`src/rtl/multicycle_control.sv`:
```
// Main control FSM for the multicycle LEGv8 datapath.
//
// state   | meaning
// FETCH   | read instruction at PC, PC += 4 on mem_ready
// DECODE  | read registers, precompute branch target
// MEMADDR | compute load/store effective address
// MEMRD   | data read, held until mem_ready
// MEMWB   | write loaded data to register file
// MEMWR   | data write, held until mem_ready
// EXEC    | R-type ALU operation
// RWB     | write ALU result to register file
// BRANCH  | CBZ compare, conditional PC update
// JUMP    | unconditional PC update
module multicycle_control #(
  parameter int CNT_W = 32
) (
  input  logic             CLK,
  input  logic             resetl,
  input  logic [10:0]      opcode,
  input  logic             zero,
  input  logic             mem_ready,
  output logic [3:0]       state,
  output logic [1:0]       ALUop,
  output logic             ALUSrcA,
  output logic [1:0]       ALUSrcB,
  output logic             IorD,
  output logic             MemRead,
  output logic             MemWrite,
  output logic             IRWrite,
  output logic             RegWrite,
  output logic             MemtoReg,
  output logic             Reg2Loc,
  output logic [1:0]       PCSource,
  output logic             pc_en,
  output logic             illegal_op,
  output logic [CNT_W-1:0] retired
);

  typedef enum logic [3:0] {
    FETCH   = 4'd0,
    DECODE  = 4'd1,
    MEMADDR = 4'd2,
    MEMRD   = 4'd3,
    MEMWB   = 4'd4,
    MEMWR   = 4'd5,
    EXEC    = 4'd6,
    RWB     = 4'd7,
    BRANCH  = 4'd8,
    JUMP    = 4'd9
  } state_t;

  localparam logic [10:0] OP_LDUR = 11'b11111000010;
  localparam logic [10:0] OP_STUR = 11'b11111000000;
  localparam logic [10:0] OP_ADD  = 11'b10001011000;
  localparam logic [10:0] OP_SUB  = 11'b11001011000;
  localparam logic [10:0] OP_AND  = 11'b10001010000;
  localparam logic [10:0] OP_ORR  = 11'b10101010000;

  state_t           state_q, state_d;
  logic [CNT_W-1:0] retired_q, retired_d;
  logic             illegal_q, illegal_d;

  logic is_ldur, is_stur, is_rtype, is_cbz, is_b;
  logic pc_write, pc_write_cond;

  // Opcode classification; CBZ and B ignore their low register/offset bits
  always_comb begin
    is_ldur  = (opcode == OP_LDUR);
    is_stur  = (opcode == OP_STUR);
    is_rtype = (opcode == OP_ADD) || (opcode == OP_SUB) ||
               (opcode == OP_AND) || (opcode == OP_ORR);
    is_cbz   = (opcode[10:3] == 8'b10110100);
    is_b     = (opcode[10:5] == 6'b000101);
    Reg2Loc  = is_stur || is_cbz;
  end

  // State register, retire counter and sticky illegal flag
  always_ff @(posedge CLK) begin
    if (!resetl) begin
      state_q   <= FETCH;
      retired_q <= '0;
      illegal_q <= 1'b0;
    end else begin
      state_q   <= state_d;
      retired_q <= retired_d;
      illegal_q <= illegal_d;
    end
  end

  // Next-state, datapath control decode and retire accounting
  always_comb begin
    state_d       = FETCH;
    retired_d     = retired_q;
    illegal_d     = illegal_q;
    ALUop         = 2'b00;
    ALUSrcA       = 1'b0;
    ALUSrcB       = 2'b00;
    IorD          = 1'b0;
    MemRead       = 1'b0;
    MemWrite      = 1'b0;
    IRWrite       = 1'b0;
    RegWrite      = 1'b0;
    MemtoReg      = 1'b0;
    PCSource      = 2'b00;
    pc_write      = 1'b0;
    pc_write_cond = 1'b0;
    unique case (state_q)
      FETCH: begin
        MemRead  = 1'b1;
        ALUSrcB  = 2'b01;
        IRWrite  = mem_ready;
        pc_write = mem_ready;
        state_d  = mem_ready ? DECODE : FETCH;
      end
      DECODE: begin
        ALUSrcB = 2'b11;
        if (is_ldur || is_stur) state_d = MEMADDR;
        else if (is_rtype)      state_d = EXEC;
        else if (is_cbz)        state_d = BRANCH;
        else if (is_b)          state_d = JUMP;
        else begin
          state_d   = FETCH;
          illegal_d = 1'b1;
        end
      end
      MEMADDR: begin
        ALUSrcA = 1'b1;
        ALUSrcB = 2'b10;
        state_d = is_ldur ? MEMRD : MEMWR;
      end
      MEMRD: begin
        MemRead = 1'b1;
        IorD    = 1'b1;
        state_d = mem_ready ? MEMWB : MEMRD;
      end
      MEMWB: begin
        RegWrite  = 1'b1;
        MemtoReg  = 1'b1;
        retired_d = retired_q + CNT_W'(1);
      end
      MEMWR: begin
        MemWrite = 1'b1;
        IorD     = 1'b1;
        if (mem_ready) retired_d = retired_q + CNT_W'(1);
        else           state_d   = MEMWR;
      end
      EXEC: begin
        ALUSrcA = 1'b1;
        ALUop   = 2'b10;
        state_d = RWB;
      end
      RWB: begin
        RegWrite  = 1'b1;
        retired_d = retired_q + CNT_W'(1);
      end
      BRANCH: begin
        ALUSrcA       = 1'b1;
        ALUop         = 2'b01;
        pc_write_cond = 1'b1;
        PCSource      = 2'b01;
        retired_d     = retired_q + CNT_W'(1);
      end
      JUMP: begin
        pc_write  = 1'b1;
        PCSource  = 2'b10;
        retired_d = retired_q + CNT_W'(1);
      end
      default: state_d = FETCH;
    endcase
  end

  assign pc_en      = pc_write || (pc_write_cond && zero);
  assign state      = state_q;
  assign retired    = retired_q;
  assign illegal_op = illegal_q;

endmodule

```
`config.mk`:
```
export PLATFORM = asap7
export DESIGN_NAME = multicycle_control
export DESIGN_NICKNAME = d
export VERILOG_FILES = /design/src/rtl/multicycle_control.sv
export SDC_FILE = /design/constraint.sdc
export NUM_CORES = 1
export LEC_CHECK = 0
export ABC_AREA = 1
export BUFFER_PORTS_ARGS = -buffer_cell BUFx2_ASAP7_75t_R
export CAP_MARGIN = 20
export CORE_ASPECT_RATIO = 0.7
export CORE_MARGIN = 1.2
export CORE_UTILIZATION = 51
export CORNER = BC
export CTS_CLUSTER_SIZE = 40
export DETAILED_ROUTE_END_ITERATION = 16
export PLACE_DENSITY = 0.84
export SYNTH_ARGS = -nofsm -noshare
export SYNTH_HDL_FRONTEND = slang
export SYNTH_SLANG_ARGS = --single-unit
```
`constraint.sdc`:
```
# times in ps, capacitances in fF
create_clock -name CLK -period 180 [get_ports CLK]
set_input_delay 18 -clock CLK [delete_from_list [all_inputs] [get_ports CLK]]
set_output_delay 18 -clock CLK [all_outputs]
set_load 1 [all_outputs]
```
## Word level (Yosys, flattened, before mapping)

Index checks and enable logic that the tools add are counted.

| operators by class | value |
|---|---|
| add/subtract/negate cells | 1 |
| multiply operators | 0 |
| divide/modulo/power cells | 0 |
| order comparisons | 0 |
| equality and inequality tests | 18 |
| shift operators | 0 |
| multiplexer cells | 23 |
| bitwise logic cells | 4 |
| reductions and logical operators | 16 |

Operators with widths:

| cell | count |
|---|---|
| $eq A11 B11 Y1 const B | 6 |
| $pmux W32 S2 | 1 |
| $add A32 B1 Y32 const B | 1 |
| $mux W32 | 1 |
| $pmux W4 S6 | 1 |
| $eq A4 B3 Y1 const B | 4 |
| $mux W4 | 4 |
| $mux W1 | 9 |
| $mux W3 | 3 |
| $eq A4 B2 Y1 const B | 2 |
| $eq A4 B4 Y1 const B | 2 |
| $eq A8 B8 Y1 const B | 1 |
| $pmux W2 S2 | 2 |
| $eq A6 B3 Y1 const B | 1 |
| $logic_or A1 B1 Y1 | 6 |
| $pmux W2 S3 | 1 |
| $reduce_or A2 Y1 | 3 |
| $reduce_and A5 Y1 | 1 |
| $eq A4 B1 Y1 const B | 1 |
| $logic_not A4 Y1 | 1 |
| $not A1 Y1 | 4 |
| $reduce_or A4 Y1 | 1 |
| $reduce_or A3 Y1 | 1 |
| $ne A2 B2 Y1 const B | 1 |
| other kinds (4) | 4 |

| storage, ports and cells | value |
|---|---|
| flip-flop bits (word level) | 37 |
| latch bits | 0 |
| bits in writable memories | 0 |
| ROM bits | 0 |
| word-level logic and storage cells | 65 |
| memories kept | 0 |

## Logic depth before layout (Yosys ltp)

Gate-level depths: netlist of run 1.

| depth | value |
|---|---|
| word-level depth | 7 |
| mapped depth | 11 |

## Worst setup path before layout of run 1

No wires, ideal clock.

| path | value |
|---|---|
| path type | reg-to-reg |
| start | register state_q[1] (netlist: state[1]) |
| end | register retired_q[18] (netlist: retired[18]) |
| library setup time | 15.2 ps |
| data arrival time | 184.6 ps |
| required time | 164.8 ps |
| path slack | -19.8 ps |
| stages on the path, launching flop included | 11 |
| path buffers | 1 |
| path through | DFFHQNx1 -> INVx4 -> NOR2x2 -> NAND3x1 -> NAND2x2 -> BUFx12f -> NOR2x2 -> NAND2x2 -> OAI21x1 -> NAND2x2 -> NOR2x2 |

| between the ends | value |
|---|---|
| longest elaborated chain between the ends | 4 |
| elaborated cells on any way between the ends | 10 |

RTL lines:

| item | line | source |
|---|---|---|
| start, declared | 59 | `state_t state_q, state_d;` |
| start signal, assigned | 84 | `state_q <= state_d;` |
| $eq A4 B4 Y1 / $eq A4 B3 Y1 (equally long branches) | 107 | `unique case (state_q)` |
| $reduce_or A4 Y1 (no line) | n/a |  |
| $reduce_bool A2 Y1 (no line) | n/a |  |
| $reduce_and A2 Y1 (no line) | n/a |  |
| end signal, assigned | 85 | `retired_q <= retired_d;` |
| end, declared | 60 | `logic [CNT_W-1:0] retired_q, retired_d;` |

Several ways; a longest one is shown, not always the timed one.
A chain may end at the register's enable or synchronous reset.

## Final worst setup path of run 1

| path | value |
|---|---|
| start | register state_q[3] (netlist: state[3]) |
| end | register retired_q[12] (netlist: retired[12]) |

Same word-level chain as after synthesis.

==> flow_metrics.tcl, run 1 <==
set metrics [dict create \
    viasPerCell 6.74 \
    cpPeakStageDelay_ps 53 \
    rrSetupSlack_ps -33 \
    cp_slowest_cell "DFFHQNx2" \
    grt.total_usage 0.106 \
    portBuffers 66 \
    p_per_area_mw_per_mm2 10200 \
    cts.sinks 37 \
    path_buf_inv 4 \
    slew_headroom 0.727 \
    io_pins 67 \
    firstDrtPassIters 4 \
    clockBufferDepth 2 \
    period_share 1.18 \
    cts_htree_levels 2 \
    ys_warn_count 1 \
    drc 0 \
    ant_nets 0 \
    initial_core_util 0.542 \
    cp_max_fo 6 \
    coreArea_um2 79.5 \
    die_area_um2 135 \
    fmax_ghz 4.70 \
    final_nets 567 \
    n_antenna_cell 0 \
    ys_ff_latch 37 \
    status "finished with violations" \
    area_delta_synth_final_pct 43.9 \
    grt_max_degree 17 \
    violations "negative setup slack" \
    vias 4089 \
    synthFlopType "DFFHQNx1" \
    crit_arrival_ps 249 \
    wirelength_um 1230 \
    fp.dieW_um 13.4 \
    clk_pin_slew_worst_paths_ps 18 \
    min_path_type "primary input to register" \
    fin_util 0.781 \
    finalNonFillerCells 607 \
    grt-ovfl-total 0 \
    rsz0062_at_grt "yes" \
    syn_inst 388 \
    ir_drop_v 0.00695 \
    ys_async_sr_fraction 0 \
    crit_required_ps 216 \
    synth_seq_area_share 0.250 \
    drv_cap 0 \
    finClkSkew_ps 2.58 \
    r2r_cells 11 \
    grt_pass1_vias 3823 \
    syn_avg_cell_area_um2 0.111 \
    min_period_ps 213 \
    crit_type "register to register" \
    min_path_cells 4 \
    drive_gt1_frac 0.467 \
    end_kind "register" \
    worstSkewPairLatency_ps 42 \
    die_h_um 10.1 \
    cts_made_buffers 5 \
    startpoint_type "register" \
    fin_ws_ps -33.0 \
    grt_pass1_wl_um 1850 \
    syn_area_um2 43.1 \
    dp.cells 569 \
    regToRegStartpoint "state[3]" \
    cp_cell_sequence "INVx5, BUFx6f, NOR2x2, NAND2x2, NAND2x2, NAND2x2, BUFx6f, NOR2x2, BUFx3, AOI21x1, OA21x2" \
    cp_top_family "simple AND/OR/NAND/NOR gates" \
    holdPathEnd "state[2]" \
    wl_per_cell_um 2.03 \
    num_rows 27 \
    worstReg2RegEnd "retired[12]" \
    synth_fp_nets 403 \
    min_from "opcode[1]" \
    place_ws_ps -14.7 \
    drtIter0Drc 46 \
    slew_violations 0 \
    synth_cell_types 26 \
    worst_pin_slew_ps 87.4 \
    tns_ps -962 \
    setup_violations 47 \
    globalplace.congestion 0.547 \
    leakagePower_uw 0.0487 \
    cts-root-buf "BUFx4" \
    cts_tree "done" \
    crit_top_cell "NAND2x2" \
    place_hpwl_um 827 \
    fillers 367 \
    hold_viol_final 0 \
]
synthesized netlist by cell type, types with 2 or more instances:
cell type  count  area [µm²]
INVx1         57        2.49
NOR2x1        75        6.56
NAND2x1       57        4.99
AND2x2        17        1.49
OAI21x1       18        2.10
OA21x2         6       0.612
AOI211x1       3       0.525
AOI21x1       24        2.80
NOR2x2         7        1.02
AND4x1         8       0.816
NAND3x1        8        1.28
NAND2x2        9        1.31
DFFHQNx1      37        10.8
OR3x1          3       0.262
AND3x1        21        1.84
BUFx6f         2       0.292
NOR3x1         7        1.12
AO21x1        14        1.22
XOR2x2         3       0.481
BUFx2          6       0.437
power breakdown:
| group | switching [µW] | leakage (µW) | internal (µW) | total [µW] |
|---|---|---|---|---|
| sequential | 1.17 | 0.00632 | 310 | 311 |
| combinational | 32.7 | 0.0415 | 31.1 | 63.9 |
| clock | 109 | 0.000881 | 148 | 258 |
per-layer routing:
metal | wire length [µm] | GRT usage | up-vias
M1 | - | - | 1543
M2 | 445 | 0.233 | 2182
M3 | 602 | 0.219 | 310
M4 | 135 | 0.0336 | 52
M5 | 47 | 0.0268 | 2
M6 | 1 | 0 | 0
M7 | 0 | 0 | -
timing repair:
item                                   CTS  global route
setup buffers                           20            14
cloned                                   0             0
setup endpoints to repair               40            50
endpoints found under the hold margin    1             0
gates resized for setup                 65            16
pin swaps                               35            19
hold buffers                             1             0
worst register-to-register path: stages (launching register included):
cell      delay [ps]
DFFHQNx2          53
INVx5             11
BUFx6f            15
NOR2x2            11
NAND2x2           14
NAND2x2            9
NAND2x2           16
BUFx6f            18
NOR2x2            13
BUFx3             20
AOI21x1            9
OA21x2            18
kinds of logic after synthesis:
| group | share of synthesized area |
|---|---|
| AO/OA/AOI/OAI | 0.168 |
| XOR/XNOR | 0.0112 |
| AND/OR/NAND/NOR | 0.482 |
| flip-flops | 0.250 |
| buffers and inverters | 0.0886 |
worst max-delay path by stage:
| stage | start | cells past startpoint | endpoint |
|---|---|---|---|
| after floorplan | state[3] | 11 | retired[18] |
| after global placement | state[1] | 10 | retired[12] |
| after detailed placement | state[1] | 10 | retired[12] |
| after CTS | state[1] | 6 | pc_en |
| after global routing | state[3] | 11 | retired[12] |
| final | state[3] | 11 | retired[12] |
area by class of cell:
cell class	count	area [µm²]	area share
Multi-Input combinational cell	281	30.4	0.489
Timing Repair Buffer	167	15.3	0.246
Sequential cell	37	10.9	0.175
Inverter	60	2.93	0.0472
Tap cell	54	1.57	0.0254
Clock buffer	8	1.05	0.0169
cell usage in the layout (no fill, tap or decap), types with 3 or more instances in the layout:
cell type  Yosys  final
AND2x2        17     12
AND2x4         0      5
AND3x1        21     20
AND4x1         8      8
AO21x1        14     13
AOI211x1       3      3
AOI21x1       24     24
BUFx12f        1      3
BUFx2          6     57
BUFx3          1     91
BUFx4          0      5
BUFx6f         2     16
DFFHQNx1      37     32
DFFHQNx2       0      5
INVx1         57     52
INVx2          1      3
INVx5          1      3
NAND2x1       57     40
NAND2x2        9     26
NAND3x1        8      7
NOR2x1        75     68
NOR2x2         7     14
NOR3x1         7      7
OA21x2         6      6
OAI21x1       18     18
OR3x1          3      3
XOR2x2         3      3
sequential cells by signal (all words and copies together), names as in the netlist:
| signal | cells |
|---|---|
| retired | 32 |
| illegal_op | 1 |
| state | 4 |
through the flow:
| stage | total power [µW] | hold slack [ps] | area, µm² |
|---|---|---|---|
| detailed placement | 374 | 37.3 | 55.0 |
| finish | 633 | 8.24 | 62.1 |
| floorplan | 354 | 27.6 | 43.4 |
| CTS | 628 | 7.44 | 60.6 |
| global placement | 373 | 36.3 | 55.0 |
| global route | 642 | 7.97 | 62.1 |
No activity file was read; power rests on OpenSTA's default activity.
==> run 2, diff against run 1 <==
- CELL_PAD_IN_SITES_DETAIL_PLACEMENT: not set -> 2
- CELL_PAD_IN_SITES_GLOBAL_PLACEMENT: not set -> 2
- CORE_UTILIZATION: 51 -> 31
- PLACE_DENSITY: 0.84 -> 0.83
==> run 2 against run 1 <==
The flow still finishes with violations (negative setup slack). Fmax is 1.3% higher. Wire length is 16% higher. Final area down 3.9%. Worst hold slack lost 0.37 ps. Utilization fell by 33 points. Die area grew 50%. Sequential share of layout area rose by 0.71 points. First-iteration DRC count is 33% higher. Combinational power fell by 5.6%. Global-route usage down 2.0 points. Largest cell class unchanged. Non-clock buffer count fell by 12.
==> flow_metrics.tcl, run 2 (same netlist as run 1, synthesis figures left out) <==
set metrics [dict create \
    cts_tree "done" \
    dr_wl_m3_um 702 \
    n_antenna_cell 0 \
    largest_reg_flops 32 \
    vias 3830 \
    end_kind "output pin" \
    ir_drop_v 0.00272 \
    holdPathEnd "state[2]" \
    grt-ovfl-total 0 \
    layout_common_cells "82 x BUFx3, 69 x NOR2x1, 59 x BUFx2" \
    clockBufferDepth 2 \
    globalplace.congestion 0.566 \
    fp.dieW_um 16.5 \
    wirelength_um 1430 \
    cts_htree_levels 2 \
    slew_headroom 0.824 \
    drv_cap 0 \
    initial_core_util 0.325 \
    grt.total_usage 0.0860 \
    leakagePower_uw 0.0441 \
    regToRegStartpoint "state[2]" \
    drtIter0Drc 61 \
    cts-root-buf "BUFx4" \
    cts_made_buffers 5 \
    worst_pin_slew_ps 56.2 \
    min_period_ps 210 \
    rrSetupSlack_ps -21 \
    setup_violations 45 \
    num_rows 35 \
    slew_violations 0 \
    coreArea_um2 133 \
    viasPerCell 6.27 \
    p_per_area_mw_per_mm2 10300 \
    grt_max_degree 17 \
    rsz0062_at_grt "yes" \
    min_from "mem_ready" \
    layout_commonest_cell "BUFx3" \
    portBuffers 66 \
    crit_arrival_ps 192 \
    place_ws_ps -14.7 \
    period_share 1.17 \
    final_nets 555 \
    area_delta_synth_final_pct 38.3 \
    r2r_cells 10 \
    cts.sinks 37 \
    worstSkewPairLatency_ps 44 \
    fin_ws_ps -30.2 \
    cp_max_fo 3 \
    hold_viol_final 0 \
    crit_required_ps 162 \
    firstDrtPassIters 4 \
    drive_gt1_frac 0.421 \
    m4_length_um 102 \
    die_h_um 12.3 \
    violations "negative setup slack" \
    die_area_um2 202 \
    grt_pass1_vias 4057 \
    place_hpwl_um 1030 \
    min_path_type "primary input to register" \
    crit_type "register to output pin" \
    fmax_ghz 4.76 \
    drt-m2-wl_um 587 \
    wl_per_cell_um 2.33 \
    dp.cells 577 \
    drc 0 \
    status "finished with violations" \
    io_pins 67 \
    min_path_cells 4 \
    ant_nets 0 \
    finalNonFillerCells 611 \
    dr.max_layer_used "M5" \
    finClkSkew_ps 3.11 \
    startpoint_type "register" \
    grt_pass1_wl_um 2180 \
    clk_pin_slew_worst_paths_ps 20 \
    worstReg2RegEnd "retired[7]" \
]
[run 2: stage by stage]
step,hold slack (ps),area [µm²],util,total power (µW),setup TNS [ps]
after floorplan,27.6,43.4,-,354,-219
after global placement,36.5,54.7,0.412,373,-159
after detailed placement,37.0,54.7,0.412,374,-297
after CTS,7.23,58.9,0.444,615,-476
after global routing,6.96,59.7,0.450,628,-1042
final,7.87,59.7,0.450,615,-787
[run 2: how the worst max path moves through the flow]
stage             start  slack, ps     endpoint
2_1_floorplan  state[3]        -17  retired[18]
3_3_place_gp   state[2]         -9  retired[17]
3_5_place_dp   state[2]        -15  retired[18]
4_1_cts        state[2]        -26        pc_en
5_1_grt        state[2]        -35        pc_en
6_report       state[2]        -30        pc_en
[run 2: timing repair]
action / CTS / global route
hold buffers: 1 / 0
endpoints found under the setup margin: 42 / 50
setup buffers: 19 / 7
gates resized for setup: 34 / 6
pin swaps: 15 / 8
endpoints found under the hold margin: 1 / 0
[run 2: worst max-delay path: stages, from the launching register on]
cell and delay, ps:
DFFHQNx2 51, BUFx3 18, AND2x4 14, AND4x1 25
AO21x1 14, OR2x2 14, BUFx3 12
[run 2: area by class of cell]
cell class / instances / area, µm²
clock inverters: 1 / 0.102
fillers: 897 / 73.0
flip-flops and latches: 37 / 10.9
multi-input cells: 281 / 29.4
clock buffers: 7 / 0.860
inverters: 60 / 2.83
well taps: 70 / 2.04
repair buffers: 155 / 13.6
[run 2: metal layers]
metal  global-route usage  up-vias
M4                 0.0273       44
M2                  0.191     2113
M5                 0.0118        0
M7                      0        -
M1                      -     1519
M6                      0        0
M3                  0.184      154
[run 2: report_power, final]
part | switching (µW) | leakage (µW) | total, µW | internal (µW)
Clock | 122 | 0.000777 | 244 | 122
Combinational | 31.9 | 0.0370 | 60.3 | 28.3
Sequential | 1.00 | 0.00632 | 310 | 309
Total | 155 | 0.0441 | 615 | 459
==> run 3, diff against run 2 <==
- CORE_UTILIZATION: 31 -> 32
- CTS_BUF_LIST: not set -> BUFx8_ASAP7_75t_R
- PLACE_DENSITY: 0.83 -> 0.85
==> run 3 against run 2 <==
Clock-buffer cell count decreased by 1. Via count increased by 0.76%. Die area decreased by 2.6%. First-iteration DRC count decreased by 36%. The flow still finishes with violations (negative setup slack). Sequential share of layout area decreased by 0.62 points. Fmax increased by 3.6%. Final area increased by 3.7%. Clock skew decreased by 0.63 ps. Critical endpoint unchanged. Setup slack improved by 7.2 ps. Non-clock buffer count increased by 4. Clock power increased by 14%.
==> flow_metrics.tcl, run 3 (same netlist as run 1, synthesis figures left out) <==
set metrics [dict create \
    status "finished with violations" \
    violations "negative setup slack" \
    place_hpwl_um 1040 \
    num_rows 35 \
    grt.total_usage 0.0903 \
    grt_pass1_wl_um 2230 \
    r2r_cells 10 \
    rrSetupSlack_ps -20 \
    wl_per_cell_um 2.42 \
    cp_max_fo 3 \
    p_per_area_mw_per_mm2 10500 \
    grt_pass1_vias 4075 \
    drc 0 \
    leakagePower_uw 0.0476 \
    crit_arrival_ps 185 \
    hold_viol_final 0 \
    cts_made_buffers 5 \
    crit_path_end "pc_en" \
    grt-ovfl-total 0 \
    place_ws_ps -14.3 \
    whs_ps 3.33 \
    rsz0062_at_grt "yes" \
    n_antenna_cell 0 \
    slew_violations 0 \
    cts-root-buf "BUFx8" \
    worst_pin_slew_ps 64.6 \
    period_share 1.13 \
    worstReg2RegEnd "retired[8]" \
    globalplace.congestion 0.546 \
    cts_htree_levels 2 \
    layout_commonest_cell "BUFx3" \
    ir_drop_v 0.00324 \
    viasPerCell 6.27 \
    slew_headroom 0.798 \
    min_period_ps 203 \
    fin_ws_ps -23.0 \
    setup_violations 47 \
    layout_common_cells "80 x BUFx3, 69 x NOR2x1, 54 x INVx1" \
    fillers 871 \
    initial_core_util 0.330 \
    worstSkewPairLatency_ps 38 \
    regToRegStartpoint "state[2]" \
    wirelength_um 1490 \
    startpoint_type "register" \
    drv_cap 0 \
    cp-startpoint "state[3]" \
    final_nets 559 \
    clockBufferDepth 2 \
    ant_nets 0 \
    io_pins 67 \
    drtIter0Drc 39 \
    coreArea_um2 131 \
    largest_reg_flops 32 \
    fmax_ghz 4.93 \
    end_kind "output pin" \
    cts.sinks 37 \
    fp.dieW_um 16.3 \
    area_delta_synth_final_pct 43.4 \
    clk_pin_slew_worst_paths_ps 14 \
    drive_gt1_frac 0.440 \
    portBuffers 66 \
    finClkSkew_ps 2.48 \
    crit_type "register to output pin" \
    crit_required_ps 162 \
    grt_max_degree 17 \
    min_path_type "primary input to register" \
    firstDrtPassIters 3 \
    vias 3859 \
    die_area_um2 197 \
    die_h_um 12.1 \
    cts_tree "done" \
]
## run 3: layout make-up
type / count / area, µm² / share of cell area
sequential: 37 / 10.9 / 0.176
multi-input combinational: 281 / 29.9 / 0.484
clock inverter: 2 / 0.117 / 0.00189
inverter: 60 / 2.87 / 0.0464
tap: 70 / 2.04 / 0.0330
timing repair buffer: 159 / 15.0 / 0.242
clock buffer: 6 / 1.05 / 0.0170
## run 3: timing repair
item | CTS | global route
cloned | 1 | 0
pin swaps | 27 | 11
resized for setup | 53 | 16
setup endpoints to repair | 33 | 47
setup buffers | 15 | 10
endpoints found under the hold margin | 0 | 0
hold buffers | 0 | 0
## run 3: worst min-delay path by stage
stage	start	endpoint	slack, ps	cells after the start
6_report	opcode[1]	state[2]	3	3
5_1_grt	opcode[1]	state[2]	3	3
4_1_cts	opcode[1]	state[2]	2	3
3_5_place_dp	illegal_op	illegal_op	37	1
3_3_place_gp	illegal_op	illegal_op	36	1
2_1_floorplan	opcode[1]	state[2]	28	2
## run 3: metal layers
metal / routed length (µm) / part of all wire / global-route usage / vias up
M7: 0 / 0 / 0 / -
M6: 0 / 0 / 0 / 0
M5: 35 / 0.024 / 0.0174 / 0
M4: 86 / 0.058 / 0.0261 / 42
M3: 760 / 0.51 / 0.197 / 142
M2: 606 / 0.41 / 0.192 / 2148
M1: - / - / - / 1527
## run 3: worst max-delay path: stages, from the launching register on
cell and delay, ps:
DFFHQNx2 50, INVx5 10, NAND3x2 15, BUFx6f 16, NOR2x2 8, AO21x1 16
OR2x2 16, BUFx3 13
## run 3: power by group
group / switching [µW] / internal, µW
logic: 33.0 / 29.9
registers: 1.03 / 312
clock network: 122 / 155
## run 3: through the flow
| step | util | setup TNS (ps) | total power [µW] | std cells | instance area [µm²] |
|---|---|---|---|---|---|
| 6_report | 0.474 | -687 | 652 | 615 | 61.9 |
| 3_3_place_gp | 0.425 | -60.9 | 373 | 582 | 55.5 |
| 5_1_grt | 0.474 | -913 | 667 | 615 | 61.9 |
| 3_5_place_dp | 0.425 | -158 | 374 | 582 | 55.5 |
| 4_1_cts | 0.464 | -405 | 650 | 606 | 60.6 |
| 2_1_floorplan | - | -219 | 354 | 388 | 43.4 |
